File: config.mk
export PLATFORM = asap7
export DESIGN_NAME = ball_motion
export DESIGN_NICKNAME = d
export VERILOG_FILES = /design/src/rtl/ball_motion.sv
export SDC_FILE = /design/constraint.sdc
export NUM_CORES = 1
export LEC_CHECK = 0
export BUFFER_PORTS_ARGS = -buffer_cell BUFx2_ASAP7_75t_R
export CORE_MARGIN = 3
export CORE_UTILIZATION = 30
export CORNER = BC
export CTS_CLUSTER_DIAMETER = 30
export DETAILED_ROUTE_END_ITERATION = 16
export PLACE_DENSITY_LB_ADDON = 0.1
export SKIP_CTS_REPAIR_TIMING = 1
export SLEW_MARGIN = 20
export SYNTH_ARGS = -nofsm -noshare
export SYNTH_HDL_FRONTEND = slang
export SYNTH_SLANG_ARGS = --single-unit
File: constraint.sdc
# times in ps, capacitances in fF
create_clock -name clk -period 455 [get_ports clk]
set_input_delay 0 -clock clk [delete_from_list [all_inputs] [get_ports clk]]
set_output_delay 0 -clock clk [all_outputs]
set_load 0.5 [all_outputs]
File: src/rtl/ball_motion.sv
// Ball state owner: latches ball/paddle scan coincidences during the frame and moves the ball once per frame.
// Latency: new position, goal pulses and in_play appear 1 cycle after the frame_end or serve pulse that causes them.
// Backpressure: none; frame_end, serve and the scan inputs are single-cycle strobes that are always accepted.
//
// Ports:
//   clk, reset                    master clock, synchronous active-high reset
//   frame_end, serve              per-frame advance strobe, launch strobe (used only in IDLE)
//   ball_scan, *_paddle_scan      per-pixel scan activity from the scan generators
//   ball_x, ball_y                ball centre position (10-bit)
//   in_play                       high while a rally is live
//   goal_left, goal_right         1-cycle scoring pulses
//
// Optional feature: define BALL_SPEEDUP_EN to speed the ball up by 1 px/frame on every
// paddle return, saturating at SPEED_MAX. Without it the horizontal step stays at SPEED_X.
module ball_motion #(
   parameter int BALLSIZE    = 8,
   parameter int FIELD_W     = 640,
   parameter int FIELD_H     = 480,
   parameter int SERVE_X     = 320,
   parameter int SERVE_Y     = 240,
   parameter int SPEED_X     = 2,
   parameter int SPEED_Y     = 1,
   parameter int SPEED_MAX   = 7,
   parameter int HOLD_FRAMES = 60
) (
   input  logic       clk,
   input  logic       reset,
   input  logic       frame_end,
   input  logic       serve,
   input  logic       ball_scan,
   input  logic       left_paddle_scan,
   input  logic       right_paddle_scan,
   output logic [9:0] ball_x,
   output logic [9:0] ball_y,
   output logic       in_play,
   output logic       goal_left,
   output logic       goal_right
);

   localparam int CW = $clog2(HOLD_FRAMES + 1);

   localparam logic [9:0] HALF  = 10'(BALLSIZE / 2);
   localparam logic [9:0] X_MAX = 10'(FIELD_W - 1 - BALLSIZE / 2);
   localparam logic [9:0] Y_MAX = 10'(FIELD_H - 1 - BALLSIZE / 2);
   localparam logic [9:0] SRV_X = 10'(SERVE_X);
   localparam logic [9:0] SRV_Y = 10'(SERVE_Y);
   localparam logic [9:0] STP_Y = 10'(SPEED_Y);
   localparam logic [2:0] STP_X = 3'(SPEED_X);
   localparam logic [CW-1:0] HOLD_LAST = CW'(HOLD_FRAMES - 1);

   typedef enum logic [1:0] {
      IDLE   = 2'd0,
      PLAY   = 2'd1,
      SCORED = 2'd2
   } state_t;

   state_t        state_q, state_d;
   logic [9:0]    x_q, x_d, y_q, y_d;
   logic [2:0]    step_q, step_d;
   logic          dir_right_q, dir_right_d;   // 1 = moving right
   logic          dir_down_q, dir_down_d;     // 1 = moving down
   logic          srv_right_q, srv_right_d;   // launch direction for the next serve
   logic          hit_l_q, hit_l_d, hit_r_q, hit_r_d;
   logic          gl_q, gl_d, gr_q, gr_d;
   logic [CW-1:0] cnt_q, cnt_d;

   logic          hit_l, hit_r;
   logic [9:0]    step10;
   logic [2:0]    step_bump;

   // A coincidence landing on the frame_end cycle still belongs to the frame being closed.
   assign hit_l  = hit_l_q | (ball_scan & left_paddle_scan);
   assign hit_r  = hit_r_q | (ball_scan & right_paddle_scan);
   assign step10 = {7'd0, step_q};

`ifdef BALL_SPEEDUP_EN
   localparam logic [2:0] STP_MAX = 3'(SPEED_MAX);
   assign step_bump = (step_q >= STP_MAX) ? STP_MAX : step_q + 3'd1;
`else
   assign step_bump = step_q;
`endif

   always_comb begin
      state_d     = state_q;
      x_d         = x_q;
      y_d         = y_q;
      step_d      = step_q;
      dir_right_d = dir_right_q;
      dir_down_d  = dir_down_q;
      srv_right_d = srv_right_q;
      cnt_d       = cnt_q;
      gl_d        = 1'b0;
      gr_d        = 1'b0;
      hit_l_d     = frame_end ? 1'b0 : hit_l;
      hit_r_d     = frame_end ? 1'b0 : hit_r;

      unique case (state_q)
         IDLE: begin
            if (serve) begin
               state_d     = PLAY;
               step_d      = STP_X;
               dir_right_d = srv_right_q;
               dir_down_d  = 1'b1;
            end
         end

         PLAY: begin
            if (frame_end) begin
               // Horizontal: only the paddle the ball is heading toward can return it.
               // Limits are tested before stepping so the 10-bit position never wraps.
               if (!dir_right_q) begin
                  if (hit_l) begin
                     dir_right_d = 1'b1;
                     step_d      = step_bump;
                  end else if (x_q < HALF + step10) begin
                     x_d         = HALF;
                     gr_d        = 1'b1;
                     srv_right_d = 1'b0;
                     state_d     = SCORED;
                     cnt_d       = '0;
                  end else begin
                     x_d = x_q - step10;
                  end
               end else begin
                  if (hit_r) begin
                     dir_right_d = 1'b0;
                     step_d      = step_bump;
                  end else if (x_q + step10 > X_MAX) begin
                     x_d         = X_MAX;
                     gl_d        = 1'b1;
                     srv_right_d = 1'b1;
                     state_d     = SCORED;
                     cnt_d       = '0;
                  end else begin
                     x_d = x_q + step10;
                  end
               end

               // Vertical keeps moving even on the frame a goal is scored.
               if (!dir_down_q) begin
                  if (y_q < HALF + STP_Y) begin
                     y_d        = HALF;
                     dir_down_d = 1'b1;
                  end else begin
                     y_d = y_q - STP_Y;
                  end
               end else begin
                  if (y_q + STP_Y > Y_MAX) begin
                     y_d        = Y_MAX;
                     dir_down_d = 1'b0;
                  end else begin
                     y_d = y_q + STP_Y;
                  end
               end
            end
         end

         SCORED: begin
            if (frame_end) begin
               if (cnt_q == HOLD_LAST) begin
                  x_d     = SRV_X;
                  y_d     = SRV_Y;
                  cnt_d   = '0;
                  state_d = IDLE;
               end else begin
                  cnt_d = cnt_q + 1'b1;
               end
            end
         end

         default: state_d = IDLE;
      endcase
   end

   always_ff @(posedge clk) begin
      if (reset) begin
         state_q     <= IDLE;
         x_q         <= SRV_X;
         y_q         <= SRV_Y;
         step_q      <= STP_X;
         dir_right_q <= 1'b1;
         dir_down_q  <= 1'b1;
         srv_right_q <= 1'b1;
         hit_l_q     <= 1'b0;
         hit_r_q     <= 1'b0;
         gl_q        <= 1'b0;
         gr_q        <= 1'b0;
         cnt_q       <= '0;
      end else begin
         state_q     <= state_d;
         x_q         <= x_d;
         y_q         <= y_d;
         step_q      <= step_d;
         dir_right_q <= dir_right_d;
         dir_down_q  <= dir_down_d;
         srv_right_q <= srv_right_d;
         hit_l_q     <= hit_l_d;
         hit_r_q     <= hit_r_d;
         gl_q        <= gl_d;
         gr_q        <= gr_d;
         cnt_q       <= cnt_d;
      end
   end

   assign ball_x     = x_q;
   assign ball_y     = y_q;
   assign in_play    = (state_q == PLAY);
   assign goal_left  = gl_q;
   assign goal_right = gr_q;

endmodule

==> results.txt, run 1 <==
Status - finished, final reports clean
Worst Tran Pin Value - 90.6 ps
Global-route M3 utilization - 0.0663
Grt M2 use - 0.0953
Cell Pwr Density - 8140 mW/mm^2
M4 Usage GRT - 0.0125
Seq/Total Area, Yosys - 0.256
Syn_nets - 356
Yosys reg bits - 35
Clock slew at reported path FFs - 19 ps
Critical-path cell list - INVx1 -> AO32x1 -> AO21x1 -> OAI21x1 -> OR5x1 -> OA211x2
Leading area contributor after synthesis - DFFHQNx1
Largest net degree at the start of global routing - 23
TritonCTS Buffers - 5
RSZ-0062 raised after global routing - false
Design area - 45.1 um^2
Die height - 17.5 um
Final Hold Fails - 0
Synth top area cells - DFFHQNx1, AO21x1, OA21x2
# setup viols final - 0
Busiest layer in global routing - M2
Largest family of logic cells by synthesized area - simple AND/OR/NAND/NOR gates
Number of library cell types mapped by synthesis - 36
Routed WL - 993 um
Proportion of layout cells with a drive suffix above 1 - 0.345
Crit end category - flip-flop
First-pass GRT wire length - 1500 um
CP Launch Type - flip-flop
Vias in the first global route - 2798
Slowest cell on the critical path - DFFHQNx1
H-tree depth - 2
Total GRT Usage - 0.0375
Cell count after synthesis - 349
Chip Width - 17.5 um
Xor/xnor share of the synthesized area - 0.0564
Most frequent cells in the layout - INVx1, BUFx2, DFFHQNx1
Routed len/inst - 2.16 um
Sequential cell area - 10.2 um^2
Initial Util - 0.314
Slew margin rel. - 0.717
Worst EP required - 496 ps
Drt pass-1 iters - 2
Grt total ovfl - 0
Num ports - 30
CTS root buf - BUFx4
Minimum clock period after layout - 262 ps
Fillcell total - 637
Post-synthesis simple-gate area fraction - 0.297
Drt via density - 7.07
Utilization after layout - 0.356
Std cell rows - 41
Max Cap Violations - 0
ANT cells - 0
Syn Std Cell Area - 39.8 um^2
TritonCTS clock tree - built
Fmax - 3.81 GHz
Final period utilization - 0.576
Avg Cell Area, Syn - 0.114 um^2
Setup TNS - 0 ps
Static Leakage - 30.5 nW
Fin Clk Skew - 3.37 ps
Worst hold path type - input pin to flip-flop
Area fraction in compound gates after synthesis - 0.294
Crit path max fanout - 16
Global placement routability congestion - 0.527
Area after DPL - 42.5 um^2
Final Net Count - 383
Drt drc - 0
Worst vdd ir - 0.00201 V
Die area - 307 um^2
CP peak stage delay - 70 ps
Iter 0 DRT Violations - 93
Skew-Pair Late Insertion Delay - 43 ps
Yosys warns - 1
Core region area - 127 um^2
Hold WS - 2.19 ps
Vias - 3243
Share of the synthesized area in the top cell type - 0.256
Area Overhead vs Synth - 13.3%
CP arrival - 303 ps
Max-slew violations - 0
CTS sink cnt - 35
Commonest non-fill, non-tap cell in the layout - INVx1
Critical path class - flip-flop to flip-flop
Multi-input combinational cell area - 25.7 um^2
Port Buf Inserts - 29
Post-route ant nets - 0
Worst-case clock buffer depth - 2
Post-synthesis adder-cell area fraction - 0
Total power - 0.367 mW
DP HPWL - 738 um
-- flip-flops by register name, summed over array words and instances (netlist names) --
signal / flops
goal_right: 1
ball_x: 10
cnt_q: 6
srv_right_q: 1
state_q: 2
hit_r_q: 1
goal_left: 1
hit_l_q: 1
ball_y: 10
dir_right_q: 1
dir_down_q: 1
-- path summary, 6_finish.rpt --
path,to,slack [ps],from,depth (start not counted)
setup / recovery,cnt_q[4]$_SDFFE_PP0P_,193,dir_right_q$_SDFFE_PP1P_,6
hold / removal,ball_y[3]$_SDFFE_PP0P_,2,reset,3
setup reg to reg,cnt_q[4]$_SDFFE_PP0P_,193,dir_right_q$_SDFFE_PP1P_,6
hold reg to reg,cnt_q[5]$_SDFFE_PP0P_,40,cnt_q[5]$_SDFFE_PP0P_,1
-- area by class of cell --
class | instances | area share
Tap cell | 82 | 0.0530
Multi-Input combinational cell | 245 | 0.571
Clock buffer | 8 | 0.0359
Inverter | 47 | 0.0462
Timing Repair Buffer | 42 | 0.0679
Sequential cell | 35 | 0.226
-- worst max-delay path: cells and delay by family, from the launching register on --
kind            cells  cell delay [ps]
compound gates      4              102
flops               1               70
buf+inv             1               48
simple gates        1               38
-- power breakdown --
group / switching (mW) / leakage, nW / internal (mW)
Clock: 0.0464 / 1.52 / 0.0994
Combinational: 0.0449 / 23.6 / 0.0402
Sequential: 0.0128 / 5.41 / 0.123
Total: 0.104 / 30.5 / 0.263
-- per-stage QoR --
stage | worst slack, ps | cells
after floorplan | 226 | 349
after global placement | 195 | 438
after detailed placement | 190 | 438
after CTS | 193 | 446
after global routing | 182 | 459
final | 193 | 459
-- metal layers --
metal | vias to the layer above | wire length, um
M5 | 0 | 24
M3 | 149 | 435
M7 | - | 0
M4 | 25 | 79
M1 | 1292 | -
M6 | 0 | 0
M2 | 1777 | 454
-- synth_stat cells (all sizes together) --
master  number
OA22         1
OR4          8
NOR2        15
XOR2         2
OA33         2
OR3         20
AND4        15
NOR3         1
OR5          5
AND2        19
AOI21       14
AND5         3
AO32         6
AND3        18
NAND2       16
AOI211       4
OAI22        3
AO31         1
BUF         22
OAI21        5
XNOR2       12
AOI22        2
NAND3        1
INV         47
OA21        21
OA211       12
AO221        2
AO21        31
DFFHQN      35
AO22         1
OR2          5
-- cells by family (layout without fill, tap and decap cells) --
kind of cell              Yosys count  after routing
AOI/OAI and AO/OA                 105            105
xor gates and xnor gates           14             14
buffers and inverters              69             97
DFF                                35             35
and+or+nand+nor                   126            126
Power figures use the tool's default switching activity.
==> run 2, diff against run 1 <==
--- a/config.mk
+++ b/config.mk
@@ -5,6 +5,7 @@
 export SDC_FILE = /design/constraint.sdc
 export NUM_CORES = 1
 export LEC_CHECK = 0
+export ABC_AREA = 1
 export BUFFER_PORTS_ARGS = -buffer_cell BUFx2_ASAP7_75t_R
 export CORE_MARGIN = 3
 export CORE_UTILIZATION = 30
==> constraint.sdc (replaced) <==
# times in ps, capacitances in fF
create_clock -name clk -period 215 [get_ports clk]
set_input_delay 0 -clock clk [delete_from_list [all_inputs] [get_ports clk]]
set_output_delay 0 -clock clk [all_outputs]
set_load 0.5 [all_outputs]
==> run 2 against run 1 <==
- the run now ends with setup timing unresolved
- sequential share of layout area is 5.2 points lower
- wire length is 7.4% higher
- worst setup slack worse by 200 ps
- register-to-register slack worse by 200 ps
- flip-flop and latch count stayed put
- design area is 30% higher
- synthesized area is 14% higher
- synthesized cell count is 16% higher
- via count is 8.9% higher
- critical path type unchanged
- largest power group is now combinational logic
==> results.txt, run 2 <==
Status - complete, but fails checks
Failing checks - setup timing
Commonest non-fill, non-tap cell in the layout - BUFx3
Critical path class - flip-flop to flip-flop
Die area - 335 um^2 (+9.2%)
Worst vdd ir - 0.00298 V (+48%)
Vias - 3532 (+8.9%)
Leading area contributor after synthesis - DFFHQNx1
Syn Std Cell Area - 45.4 um^2 (+14%)
Grt total ovfl - 0 (unchanged)
Yosys warns - 1 (unchanged)
Skew-Pair Late Insertion Delay - 43 ps (about the same)
Utilization after layout - 0.404 (+0.0478)
Total GRT Usage - 0.0386 (+0.00106)
Final Hold Fails - 0 (unchanged)
Iter 0 DRT Violations - 30 (-68%)
Area Overhead vs Synth - 29.5%
Seq/Total Area, Yosys - 0.225 (-0.0316)
TritonCTS Buffers - 5 (unchanged)
Proportion of layout cells with a drive suffix above 1 - 0.394 (+0.0495)
Post-route ant nets - 0 (unchanged)
Die height - 18.3 um (+4.5%)
Design area - 58.8 um^2 (+30%)
Placed instance count - 577 (+32%)
CP peak stage delay - 50 ps (-20 ps)
Most frequent cell after synthesis - INVx1
Largest net degree at the start of global routing - 21 (-8.7%)
Syn_nets - 412 (+16%)
H-tree depth - 2 (unchanged)
Pre-CTS setup slack - -13.4 ps (-203 ps)
Routed WL - 1070 um (+7.4%)
Initial Util - 0.312 (-0.00232)
Non-filler cells, final - 613 (+34%)
Drt via density - 5.76 (-18%)
Fin Clk Skew - 3.31 ps (-0.0617 ps)
Synth Flop Type - DFFHQNx1
First-pass GRT wire length - 1690 um (+13%)
Num ports - 30 (unchanged)
Static Leakage - 44.6 nW (+46%)
Vias in the first global route - 3448 (+23%)
DP HPWL - 891 um (+21%)
Global placement routability congestion - 0.532 (+0.91%)
Setup TNS - -14.8 ps (-14.8 ps)
# setup viols final - 8 (+8)
Crit path max fanout - 8 (-8)
Crit end category - flip-flop
Routed len/inst - 1.74 um (-20%)
Worst Tran Pin Value - 70.1 ps (-20.5 ps)
Drt drc - 0 (unchanged)
Ys async rst share - 0 (unchanged)
CTS sink cnt - 35 (unchanged)
Core region area - 146 um^2 (+15%)
Minimum clock period after layout - 218 ps (-44.6 ps)
RSZ-0062 raised after global routing - true
Drt pass-1 iters - 3 (+1)
Max-slew violations - 0 (unchanged)
Synth top area cells - DFFHQNx1, NAND2x1, AOI21x1
Max Cap Violations - 0 (unchanged)
Port Buf Inserts - 29 (unchanged)
Post-synth top cells - INVx1, NAND2x1, NOR2x1
Number of library cell types mapped by synthesis - 30 (-17%)
Critical-path cell list - NOR2x2 -> INVx2 -> NAND2x1 -> NOR2x1 -> NAND3x2 -> INVx2 -> OAI21x1 -> NAND2x2 -> NAND2x2 -> NAND2x1 -> AOI21x1
Share of the synthesized area in the top cell type - 0.225 (-0.0316)
Std cell rows - 44 (+7.3%)
Most frequent cells in the layout - BUFx3, INVx1, NAND2x1
Fmax - 4.60 GHz (+21%)
Clock slew at reported path FFs - 16 ps (-3 ps)
TritonCTS clock tree - built
Chip Width - 18.3 um (+4.5%)
Avg Cell Area, Syn - 0.112 um^2 (-1.7%)
Slowest cell on the critical path - DFFHQNx2
Worst-case clock buffer depth - 2 (unchanged)
Cell count after synthesis - 405 (+16%)
Worst hold path type - input pin to flip-flop
Area after DPL - 55.2 um^2 (+30%)
CTS root buf - BUFx4
Yosys reg bits - 35 (unchanged)
Final Net Count - 531 (+39%)
Cell Pwr Density - 13700 mW/mm^2 (+68%)
Final period utilization - 1.01 (+0.436)
ANT cells - 0 (unchanged)
Slew margin rel. - 0.781 (+0.0642)
CP arrival - 248 ps (-55 ps)
Worst EP required - 246 ps (-250 ps)
CP Launch Type - flip-flop
Setup WS post-layout - -2.60 ps (-195 ps)
-- run 2: cell families (layout without fill, tap and decap cells) --
| kind of cell | after synthesis | after routing | share of synthesized area |
|---|---|---|---|
| simple gates | 172 | 172 | 0.379 |
| compound gates | 99 | 99 | 0.239 |
| buf+inv | 82 | 202 | 0.0963 |
| flops | 35 | 35 | 0.225 |
| xor+xnor | 17 | 17 | 0.0607 |
-- run 2: layout make-up --
| class | instances | area [um^2] |
|---|---|---|
| clock buffers | 8 | 0.889 |
| fillers | 786 | 86.8 |
| inverters | 66 | 3.03 |
| multi-input cells | 288 | 31.1 |
| flip-flops and latches | 35 | 10.2 |
| well taps | 88 | 2.57 |
| repair buffers | 128 | 10.9 |
-- run 2: final timing paths --
path	start	to	slack (ps)	cells past startpoint
hold reg to reg	ball_x[0]$_SDFFE_PP0P_	ball_x[0]$_SDFFE_PP0P_	45	3
hold / removal	ball_scan	goal_right$_SDFF_PP0_	5	6
setup reg to reg	ball_x[1]$_SDFFE_PP0P_	cnt_q[4]$_SDFFE_PP0P_	-3	11
setup / recovery	ball_x[1]$_SDFFE_PP0P_	cnt_q[4]$_SDFFE_PP0P_	-3	11
-- run 2: layer usage --
layer | vias up | routed length [um] | global-route usage | share of wire
M1 | 1526 | - | - | -
M2 | 1899 | 427 | 0.0804 | 0.40
M3 | 79 | 561 | 0.0842 | 0.53
M4 | 26 | 51 | 0.0108 | 0.048
M5 | 2 | 26 | 0.00896 | 0.024
M6 | 0 | 0 | 0 | 0
M7 | - | 0 | 0 | 0
-- run 2: critical path, delay by kind of cell, from the launching register on --
family,cells,cell delay (ps)
AO/OA/AOI/OAI,2,31
buffers and inverters,2,15
flip-flops,1,50
AND/OR/NAND/NOR,7,106
-- run 2: through the flow --
| step | power, mW | hold slack (ps) |
|---|---|---|
| finish | 0.803 | 5.48 |
| global route | 0.833 | 6.24 |
| detailed placement | 0.620 | 30.0 |
| global placement | 0.620 | 29.8 |
| CTS | 0.799 | -15.8 |
| floorplan | 0.536 | 10.6 |
-- run 2: where the power goes --
part           internal [mW]  switching, mW
Sequential             0.269         0.0166
Clock                 0.0987         0.0853
Combinational          0.157          0.176
==> run 3, diff against run 2 <==
--- a/config.mk
+++ b/config.mk
@@ -8,7 +8,7 @@
 export ABC_AREA = 1
 export BUFFER_PORTS_ARGS = -buffer_cell BUFx2_ASAP7_75t_R
 export CORE_MARGIN = 3
-export CORE_UTILIZATION = 30
+export CORE_UTILIZATION = 61
 export CORNER = BC
 export CTS_CLUSTER_DIAMETER = 30
 export DETAILED_ROUTE_END_ITERATION = 16
==> constraint.sdc (replaced) <==
# times in ps, capacitances in fF
create_clock -name clk -period 231 [get_ports clk]
set_input_delay 0 -clock clk [delete_from_list [all_inputs] [get_ports clk]]
set_output_delay 0 -clock clk [all_outputs]
set_load 0.5 [all_outputs]
==> run 3 against run 2 <==
- the run now ends clean
- global-route usage grew 1.5 points
- sequential power decreased by 7.0%
- clock power fell by 42%
- total power fell by 19%
- via count fell by 0.48%
==> results.txt, run 3 (same netlist as run 2, synthesis figures left out) <==
Status - finished, final reports clean
Largest net degree at the start of global routing - 21 (unchanged)
R2R cell count - 9 (-2)
Initial Util - 0.632 (+0.320)
R2R Path End - cnt_q[5]$_SDFFE_PP0P_
Flop2flop setup slack - 1 ps (+4 ps)
CP peak stage delay - 50 ps (about the same)
Worst Tran Pin Value - 69.3 ps (-0.740 ps)
Total power - 0.647 mW (-19%)
Commonest non-fill, non-tap cell in the layout - INVx1
Worst hold path type - input pin to flip-flop
Skew-Pair Late Insertion Delay - 38 ps (-5 ps)
Chip Width - 14.6 um (-20%)
Final period utilization - 0.994 (-0.0183)
TritonCTS clock tree - built
Final Net Count - 479 (-9.8%)
H-tree depth - 2 (unchanged)
WP depth - 9 (-2)
TritonCTS Buffers - 5 (unchanged)
# setup viols final - 0 (-8)
RSZ-0062 raised after global routing - true
Slew margin rel. - 0.783 (+0.00231)
Vias - 3515 (-0.48%)
Drt pass-1 iters - 3 (unchanged)
Final Hold Fails - 0 (unchanged)
Setup crit start - ball_x[2]$_SDFFE_PP0P_
Grt total ovfl - 0 (unchanged)
Fmax - 4.36 GHz (-5.2%)
Design area - 52.8 um^2 (-10%)
CTS sink cnt - 35 (unchanged)
First-pass GRT wire length - 1500 um (-11%)
Max Cap Violations - 0 (unchanged)
Routed WL - 962 um (-9.8%)
Max-slew violations - 0 (unchanged)
Crit path buffers/inverters - 0 (-2)
Worst-case clock buffer depth - 2 (unchanged)
Crit end category - flip-flop
Setup TNS - 0 ps (+14.8 ps)
Static Leakage - 37.1 nW (-17%)
Worst EP required - 256 ps (+11 ps)
Post-route ant nets - 0 (unchanged)
Minimum clock period after layout - 230 ps (+12.0 ps)
Slowest cell on the critical path - DFFHQNx1
Global placement routability congestion - 0.594 (+12%)
CP Launch Type - flip-flop
Die height - 14.6 um (-20%)
Worst vdd ir - 0.00362 V (+22%)
ANT cells - 0 (unchanged)
Critical path class - flip-flop to flip-flop
Core region area - 71.9 um^2 (-51%)
Crit-path leading delay family - simple AND/OR/NAND/NOR gates
Clock slew at reported path FFs - 23 ps (+6 ps)
Drt drc - 0 (unchanged)
Cell Pwr Density - 12300 mW/mm^2 (-10%)
Proportion of layout cells with a drive suffix above 1 - 0.323 (-0.0716)
Total GRT Usage - 0.0537 (+0.0151)
Non-filler cells, final - 533 (-13%)
Num ports - 30 (unchanged)
Hold WS - 1.73 ps (-3.74 ps)
Std cell rows - 31 (-30%)
Critical-path cell list - NOR2x2 -> NAND3x2 -> XOR2x1 -> NAND2x1 -> OAI21x1 -> NAND2x2 -> NAND2x2 -> NAND2x1 -> AOI21x1
Port Buf Inserts - 29 (unchanged)
Placed instance count - 512 (-11%)
Iter 0 DRT Violations - 41 (+37%)
Most frequent cells in the layout - INVx1, NAND2x1, BUFx2
CTS root buf - BUFx2
Vias in the first global route - 3175 (-7.9%)
End point of the critical path - cnt_q[5]$_SDFFE_PP0P_
Drt via density - 6.59 (+14%)
DP HPWL - 781 um (-12%)
Area after DPL - 50.8 um^2 (-8.1%)
Routed len/inst - 1.80 um (+3.8%)
CP arrival - 255 ps (+7 ps)
Crit path max fanout - 8 (unchanged)
Die area - 214 um^2 (-36%)
FF-to-FF Start - ball_x[2]$_SDFFE_PP0P_
Fin Clk Skew - 3.53 ps (+0.220 ps)
Area Overhead vs Synth - 16.1%
run 3: changes by cell type in the layout (fill, tap and decap cells not counted), sizes merged:
cell	delta
BUF	-54
run 3: per-stage QoR:
| step | setup slack, ps | util |
|---|---|---|
| finish | 1.42 | 0.734 |
| global route | -4.40 | 0.734 |
| CTS | -0.273 | 0.713 |
| detailed placement | -0.283 | 0.706 |
| global placement | 5.54 | 0.706 |
| floorplan | 0.425 | - |
run 3: worst min path at each step:
stage	endpoint	cells after the start	slack, ps	startpoint
floorplan	hit_l_q$_SDFF_PP0_	2	11	frame_end
global placement	hit_r_q$_SDFF_PP0_	4	30	right_paddle_scan
detailed placement	hit_l_q$_SDFF_PP0_	4	30	left_paddle_scan
CTS	hit_l_q$_SDFF_PP0_	4	-13	left_paddle_scan
global route	state_q[0]$_SDFFE_PP0P_	5	0.9	serve
finish	state_q[0]$_SDFFE_PP0P_	5	2	serve
run 3: cell type report:
| type | count | area [um^2] |
|---|---|---|
| Multi-Input combinational cell | 288 | 31.1 |
| Fill cell | 413 | 19.1 |
| Sequential cell | 35 | 10.2 |
| Timing Repair Buffer | 76 | 6.12 |
| Inverter | 66 | 3.00 |
| Tap cell | 62 | 1.81 |
| Clock buffer | 6 | 0.437 |
run 3: tightest hold or removal path: cells and delay by family:
family / cells / cell delay, ps
compound gates: 1 / 8
simple gates: 1 / 15
buf+inv: 3 / 29
run 3: power breakdown:
| part | switching [mW] | total (mW) | internal [mW] |
|---|---|---|---|
| logic | 0.156 | 0.274 | 0.118 |
| registers | 0.0161 | 0.265 | 0.249 |
| clock network | 0.0725 | 0.107 | 0.0349 |
run 3: layer usage:
| layer | global-route usage | routed length [um] | share of wire | vias to the layer above |
|---|---|---|---|---|
| M1 | - | - | - | 1418 |
| M2 | 0.121 | 365 | 0.38 | 1879 |
| M3 | 0.110 | 478 | 0.50 | 191 |
| M4 | 0.0166 | 93 | 0.097 | 27 |
| M5 | 0.0114 | 24 | 0.025 | 0 |
| M6 | 0 | 0 | 0 | 0 |
| M7 | 0 | 0 | 0 | - |
